### config.mk
export PLATFORM = asap7
export DESIGN_NAME = if_fetch_unit
export DESIGN_NICKNAME = d
export VERILOG_FILES = /design/src/rtl/fetch_pkg.sv /design/src/rtl/fetch_queue.sv /design/src/rtl/if_fetch_unit.sv
export SDC_FILE = /design/constraint.sdc
export NUM_CORES = 1
export LEC_CHECK = 0
export BUFFER_PORTS_ARGS = -buffer_cell BUFx2_ASAP7_75t_R
export CAP_MARGIN = 20
export CORE_AREA = 1 1 14.4 21.2
export CORNER = TC
export CTS_CLUSTER_SIZE = 30
export DETAILED_ROUTE_END_ITERATION = 10
export DIE_AREA = 0 0 15.4 22.2
export PLACE_DENSITY = 0.9
export SKIP_CTS_REPAIR_TIMING = 1
export SLEW_MARGIN = 10
export SYNTH_ARGS = -nofsm -noshare
export SYNTH_HDL_FRONTEND = slang
export SYNTH_HIERARCHICAL = 1
export SYNTH_MINIMUM_KEEP_SIZE = 0
export SYNTH_SLANG_ARGS = --single-unit
### constraint.sdc
# times in ps, capacitances in fF
create_clock -name clk -period 375 [get_ports clk]
set_clock_uncertainty 5 [all_clocks]
set_input_delay 37.5 -clock clk [delete_from_list [all_inputs] [get_ports clk]]
set_output_delay 37.5 -clock clk [all_outputs]
set_load 2 [all_outputs]
### src/rtl/fetch_pkg.sv
// fetch_pkg: shared widths, constants and fetch-queue entry type for the fetch stage.
//   PC_W / INST_W      : address and instruction widths
//   BUBBLE_INST        : instruction presented to IF/ID when nothing is fetched
//   DEFAULT_RESET_PC   : default first fetch address
//   fq_entry_t         : one fetch-queue slot {pc, inst}
package fetch_pkg;
   localparam int PC_W = 32;
   localparam int INST_W = 32;
   localparam logic [INST_W-1:0] BUBBLE_INST = '0;
   localparam logic [PC_W-1:0] DEFAULT_RESET_PC = '0;
   typedef struct packed {
      logic [PC_W-1:0]   pc;
      logic [INST_W-1:0] inst;
   } fq_entry_t;
endpackage

### src/rtl/fetch_queue.sv
// fetch_queue: synchronous FIFO of fetched {pc, inst} entries; clear wins over push.
//   clk, rst (async, active-low)
//   clear      : drop all entries
//   push, din  : write an entry (caller guarantees space)
//   pop        : remove head (caller guarantees non-empty)
//   head       : combinational head entry (undefined when empty)
//   count      : number of valid entries
module fetch_queue
   import fetch_pkg::*;
#(
   parameter int DEPTH = 2
) (
   input  logic                     clk,
   input  logic                     rst,
   input  logic                     clear,
   input  logic                     push,
   input  fq_entry_t                din,
   input  logic                     pop,
   output fq_entry_t                head,
   output logic [$clog2(DEPTH):0]   count
);
   localparam int AW = $clog2(DEPTH);
   fq_entry_t mem [DEPTH];
   logic [AW-1:0] wr_ptr, rd_ptr;
   assign head = mem[rd_ptr];
   always_ff @(posedge clk)
      if (push && !clear) mem[wr_ptr] <= din;
   always_ff @(posedge clk or negedge rst)
      if (!rst) begin
         wr_ptr <= '0;
         rd_ptr <= '0;
         count  <= '0;
      end else if (clear) begin
         wr_ptr <= '0;
         rd_ptr <= '0;
         count  <= '0;
      end else begin
         wr_ptr <= wr_ptr + AW'(push);
         rd_ptr <= rd_ptr + AW'(pop);
         count  <= count + (AW+1)'(push) - (AW+1)'(pop);
      end
endmodule

### src/rtl/if_fetch_unit.sv
// if_fetch_unit: instruction fetch stage - PC, in-order imem requests, fetch queue, redirect squash.
//   clk, rst (async, active-low)
//   imem_req_valid/ready/addr  : word fetch request port
//   imem_resp_valid/data       : in-order instruction responses
//   if_id_stall                : IF/ID holding, do not pop
//   redirect_valid/pc          : restart fetch, squash wrong-path work
//   if_pc/if_inst              : queue head to IF/ID (0/bubble when empty)
//   fetch_misalign             : sticky misaligned-redirect flag
// Optional: FETCH_MISALIGN_CHK_EN enables the misaligned-redirect flag.
module if_fetch_unit
   import fetch_pkg::*;
#(
   parameter logic [PC_W-1:0] RESET_PC = DEFAULT_RESET_PC,
   parameter int              FQ_DEPTH = 2
) (
   input  logic              clk,
   input  logic              rst,
   output logic              imem_req_valid,
   input  logic              imem_req_ready,
   output logic [PC_W-1:0]   imem_req_addr,
   input  logic              imem_resp_valid,
   input  logic [INST_W-1:0] imem_resp_data,
   input  logic              if_id_stall,
   input  logic              redirect_valid,
   input  logic [PC_W-1:0]   redirect_pc,
   output logic [PC_W-1:0]   if_pc,
   output logic [INST_W-1:0] if_inst,
   output logic              fetch_misalign
);
   localparam int CW = $clog2(FQ_DEPTH) + 1;
   logic            run;
   logic [PC_W-1:0] fetch_pc, resp_pc, redirect_target;
   logic [CW-1:0]   outstanding, out_next, drop_cnt, q_count;
   logic            acc, dropping, push, pop, has_head;
   fq_entry_t       head;
   assign redirect_target = redirect_pc & ~PC_W'(3);
   // queue slots are reserved at issue time so a response can always be pushed
   assign imem_req_valid = run && (CW+1)'(q_count) + (CW+1)'(outstanding) < (CW+1)'(FQ_DEPTH);
   assign imem_req_addr  = fetch_pc;
   assign acc            = imem_req_valid && imem_req_ready;
   assign dropping       = drop_cnt != '0;
   assign push           = imem_resp_valid && !dropping && !redirect_valid;
   assign has_head       = q_count != '0;
   assign pop            = has_head && !if_id_stall && !redirect_valid;
   assign out_next       = outstanding + CW'(acc) - CW'(imem_resp_valid);
   assign if_pc          = has_head ? head.pc : '0;
   assign if_inst        = has_head ? head.inst : BUBBLE_INST;
   fetch_queue #(.DEPTH(FQ_DEPTH)) u_fq (
      .clk   (clk),
      .rst   (rst),
      .clear (redirect_valid),
      .push  (push),
      .din   ('{pc: resp_pc, inst: imem_resp_data}),
      .pop   (pop),
      .head  (head),
      .count (q_count)
   );
   // resp_pc tracks the address of the next kept response: responses are in order
   // and every request issued since the last redirect is sequential from it
   always_ff @(posedge clk or negedge rst)
      if (!rst) begin
         run         <= 1'b0;
         fetch_pc    <= RESET_PC;
         resp_pc     <= RESET_PC;
         outstanding <= '0;
         drop_cnt    <= '0;
      end else begin
         run         <= 1'b1;
         outstanding <= out_next;
         if (redirect_valid) begin
            fetch_pc <= redirect_target;
            resp_pc  <= redirect_target;
            drop_cnt <= out_next;
         end else begin
            if (acc) fetch_pc <= fetch_pc + PC_W'(4);
            if (push) resp_pc <= resp_pc + PC_W'(4);
            if (imem_resp_valid && dropping) drop_cnt <= drop_cnt - CW'(1);
         end
      end
`ifdef FETCH_MISALIGN_CHK_EN
   always_ff @(posedge clk or negedge rst)
      if (!rst) fetch_misalign <= 1'b0;
      else if (redirect_valid && redirect_pc[1:0] != 2'b00) fetch_misalign <= 1'b1;
`else
   assign fetch_misalign = 1'b0;
`endif
endmodule

# Yosys cells after proc, flatten, opt, wreduce, memory -nomap -nowiden
# Memories as Yosys holds them, arrays and structs flattened.
# Index checks and enable logic that the tools add are counted.
# classes
add_sub_neg	10
n_lt_le_gt_ge	1
mux	13
n_reduce_logical	16
# op_table
op	count
$mux 32	6
$add 32x3->32 const B	2
$reduce_bool 2->1	5
$logic_and 1x1->1	8
$mux 2	3
$add 2x1->2	2
$mux 1	4
$sub 2x1->2	2
$add 2x2->3	1
$logic_not 1->1	3
$lt 3x2->1 const B	1
$add 1x1->1	2
$sub 2x1->2 const B	1
# totals
regBits	73
ram_bits	128
in_bits	70
out_inout_bits	98
elab_cells	49
memories	1
# mem_list
memory	words	word_bits	read_ports	rd_ports_with_merged_regs	wr	line	source
u_fq.mem	2	64	1	0	1	fetch_queue.sv:23	fq_entry_t mem [DEPTH];

# Depth between registers and ports, before layout
# depth
ltp_word	7
ltp_mapped	9
ltp_nobuf	7

# Cells and area by module
# The synthesis kept the hierarchy.
# by_module_without_submodules
mod	n_inst	cells_per_inst	area_each_um2	seq_area_each_um2
fetch_queue	1	646	84.783	38.841
if_fetch_unit	1	525	67.243	24.640

# Least setup slack after synthesis
# OpenSTA, ideal clock, no wires.
# synth_timing
path_kind	register to register
from	register fetch_pc[2] (netlist: imem_req_addr[2])
to	register fetch_pc[27] (netlist: imem_req_addr[27])
setup_ps	8.5
arrival_ps	305.9
required_time_ps	361.5
setup_slack_ps	55.6
path_stages_with_launch	7
path_buffers	1
period_less_slack_ps	319.4
path_cell_list	DFFASRHQNx1 > OR5x1 > BUFx3 > OR3x2 > OR3x2 > OR4x1 > OA211x2
# synth_between
elab_chain_len	3
# synth_lines
item	line	source
from (decl)	if_fetch_unit.sv:32	logic [PC_W-1:0] fetch_pc, resp_pc, redirect_target;
from (signal assigned)	if_fetch_unit.sv:71	fetch_pc <= redirect_target;
from (signal assigned)	if_fetch_unit.sv:75	if (acc) fetch_pc <= fetch_pc + PC_W'(4);
$add 32x3->32	if_fetch_unit.sv:75	
$mux 32	if_fetch_unit.sv:75	
$mux 32	if_fetch_unit.sv:70	if (redirect_valid) begin
# No other way between the ends. The select of a mux whose other input is x is not followed.
# A chain may end at the register's enable or synchronous reset.

# Worst setup path after layout
# layout_timing
from	register drop_cnt[1]
to	memory u_fq/mem[0][9] (netlist name)
# layout_between
elab_chain_len	7
# layout_lines
item	line	source
from (decl)	if_fetch_unit.sv:33	logic [CW-1:0] outstanding, out_next, drop_cnt, q_count;
from (signal assigned)	if_fetch_unit.sv:73	drop_cnt <= out_next;
from (signal assigned)	if_fetch_unit.sv:77	if (imem_resp_valid && dropping) drop_cnt <= drop_cnt - CW'(1);
$reduce_bool 2->1	if_fetch_unit.sv:41	assign dropping = drop_cnt != '0;
$logic_not 1->1	if_fetch_unit.sv:42	assign push = imem_resp_valid && !dropping && !redirect_valid;
$logic_and 1x1->1 (2 in series)	if_fetch_unit.sv:42	
named net push	if_fetch_unit.sv:34	logic acc, dropping, push, pop, has_head;
$logic_and 1x1->1	fetch_queue.sv:27	if (push && !clear) mem[wr_ptr] <= din;
$mux 1	fetch_queue.sv:27	
$mux 1 (implied by the code)	fetch_queue.sv:27	
to (decl)	fetch_queue.sv:23	
# The timed path passes the listed nets, and every way through them passes these cells.

==> results.json <==
{
  "run_status": "finished with violations",
  "violations": "max-slew violations, negative setup slack",
  "max_freq_mhz": 2210,
  "pre_cts_ws_ps": 37.9,
  "synth-xor-area-share": 0.0403,
  "multi_input_area_um2": 74.9,
  "rows": 74,
  "p_leak_uw": 0.157,
  "post_drt_via_cell_ratio": 6.59,
  "die_x_um": 15.4,
  "fin_ws_ps": -78.2,
  "fillers": 1232,
  "synth_compound_gate_area_share": 0.193,
  "syn2layout_area_growth_pct": 21.7,
  "power.density_nw_per_um2": 13100,
  "core-area_um2": 266,
  "overflow": 0,
  "dr.pass1.iters": 4,
  "cts_buffers": 17,
  "avgSynthCellArea_um2": 0.130,
  "hp-class": "in2reg",
  "cts_tree": "done",
  "cpMostUsedCell": "NOR2x1",
  "io_buffer_count": 162,
  "path_buf_inv": 2,
  "drive_gt1_frac": 0.505,
  "finalNetCount": 1617,
  "ir_worst_vdd_mv": 4.25,
  "hold_viol": 0,
  "cp-start-kind": "flop",
  "worstSetupPathType": "reg2reg",
  "end_kind": "flop",
  "tightest_slew_ps": 421,
  "ios": 168,
  "slowest_delay_ps": 74,
  "path_delay_family": "simple AND/OR/NAND/NOR gates",
  "period_share": 1.21,
  "routabilityCongestion": 0.543,
  "synthAdderAreaFrac": 0,
  "grt_pass1_vias": 9824,
  "drv_cap": 0,
  "clock_latency_ps": 88,
  "syn-cell-area_um2": 152,
  "dpl.hpwl_um": 2050,
  "synth_comb_area_leader": "simple AND/OR/NAND/NOR gates",
  "yosys.area_share.simple": 0.259,
  "cts.clk_slew.worst_paths_ps": 19,
  "wl_per_cell_um": 1.85,
  "setup_viol": 48,
  "drt-m2-wl_um": 1090,
  "wl_um": 3150,
  "ys_warn_count": 33,
  "clock_sinks": 197,
  "diodes": 0,
  "cp_max_fo": 124,
  "first_iter_violations": 225,
  "m4_wirelength_um": 281,
  "hold_ws_ps": 5.34,
  "antenna_left": 0,
  "post-route-min-period_ps": 453,
  "die_h_um": 22.2,
  "cp.arrival_ps": 530,
  "crit_chain": "NAND3x1, NOR2x1, AND3x1, BUFx24, NOR2x1, AO21x2, BUFx2",
  "htree_levels": 4,
  "ys_types": 40,
  "grt_max_degree": 125,
  "cts_root_buffer": "BUFx4",
  "regArea_um2": 63.5,
  "synth_cells": 1171,
  "slew_violations": 74,
  "worstPathRequired_ps": 451,
  "dr_wl_m3_um": 1680,
  "ys_ff_latch": 197,
  "die_area_um2": 342,
  "grt_util_all_layers": 0.102,
  "clockBufferDepth": 2,
  "routed-via-count": 11249,
  "slew_headroom": -0.314,
  "critical-path-slowest-cell": "DFFASRHQNx1",
  "drcViolationCount": 0,
  "synth_seq_area_share": 0.418,
  "start_util": 0.570,
  "grt_pass1_wl_um": 4580
}
## power by group
group	total (uW)	switching [uW]	leakage [uW]	internal (uW)
registers	1030	135	0.0408	895
clock network	469	249	0.00703	220
logic	929	375	0.109	554
## stage by stage
step           instance area (um^2)  total power, uW  setup TNS (ps)  instances   util
6_report                        185             2430           -2125       1708  0.694
5_1_grt                         185             2500           -2.15       1708  0.694
4_1_cts                         172             2340            -570       1531  0.645
3_5_place_dp                    166             1880               0       1499  0.624
3_3_place_gp                    166             1860               0       1499  0.624
2_1_floorplan                   155             1750               0       1245      -
## worst paths after layout
kind | end | depth (start not counted) | slack [ps] | from
max in group asynchronous | resp_pc[3] | 6 | 271 | rst
hold reg to reg | u_fq/mem[1][30] | 2 | 60 | u_fq/mem[1][30]
min in group asynchronous | resp_pc[2] | 5 | 5 | rst
setup reg to reg | u_fq/mem[0][9] | 7 | -78 | drop_cnt[1]
setup / recovery | u_fq/mem[0][9] | 7 | -78 | drop_cnt[1]
hold / removal | drop_cnt[1] | 4 | 5 | imem_resp_valid
## kinds of logic after synthesis
logic type             after synthesis
flip-flops                         197
other                                3
XOR/XNOR                            38
AND/OR/NAND/NOR                    434
AO/OA/AOI/OAI                      285
buffers and inverters              214
## worst reg2reg max path, stage by stage (launching register included)
cell and delay (ps):
DFFASRHQNx1 74, NAND3x1 20, NOR2x1 37, AND3x1 43, BUFx24 34, NOR2x1 178, AO21x2 35, BUFx2 22
## area by class of cell
type,instances,share of cell area
clock buffers,18,0.0193
tie cells,77,0.0182
clock inverters,14,0.0110
repair buffers,356,0.147
inverters,141,0.0336
multi-input cells,757,0.405
well taps,148,0.0233
flip-flops and latches,197,0.343
## cell usage in the layout (no fill, tap or decap), types with 7 or more instances in the layout
cell,n
BUFx2,339
AND2x2,159
INVx1,139
DFFHQNx1,128
AO21x2,88
OA21x2,80
NAND2x1,77
AO21x1,76
NOR2x1,72
TIEHIx1,70
DFFASRHQNx1,69
OR4x1,39
OR3x1,38
XNOR2x2,36
OAI21x1,22
OR2x2,18
BUFx10,17
BUFx3,9
AND3x1,8
OR5x1,8
TIELOx1,7
## routing by layer
metal | vias up | GRT usage | share of wire
M6 | 0 | 0 | 0
M7 | - | 0 | 0
M3 | 729 | 0.220 | 0.53
M4 | 99 | 0.0285 | 0.089
M2 | 5966 | 0.218 | 0.35
M1 | 4455 | - | -
M5 | 0 | 0.0310 | 0.033
## flip-flops by register name, indices dropped and copies added (netlist names)
| signal | cells |
|---|---|
| drop_cnt | 2 |
| u_fq/mem | 128 |
| imem_req_addr | 30 |
| u_fq/wr_ptr | 1 |
| resp_pc | 30 |
| run | 1 |
| u_fq/rd_ptr | 1 |
| outstanding | 2 |
| u_fq/count | 2 |
## synth_stat cells (all sizes together)
master	count	area, um^2
AND2	159	13.9
AND3	8	0.700
AND4	5	0.525
AND5	1	0.117
AO21	164	15.6
AO22	5	0.685
AO221	1	0.146
AO31	5	1.17
AO32	1	0.117
AOI21	1	0.117
AOI211	1	0.175
BUF	73	7.42
DFFASRHQN	69	26.2
DFFHQN	128	37.3
INV	141	6.21
NAND2	77	6.74
NAND3	3	0.481
NOR2	72	6.30
NOR3	2	0.321
OA21	80	8.16
OA211	5	0.583
OAI21	22	2.57
OR2	19	1.66
OR3	40	3.53
OR4	40	4.10
OR5	8	0.933
TIEHI	2	0.0875
TIELO	1	0.0437
XNOR2	38	6.12
(Power assumes the default switching activity.)
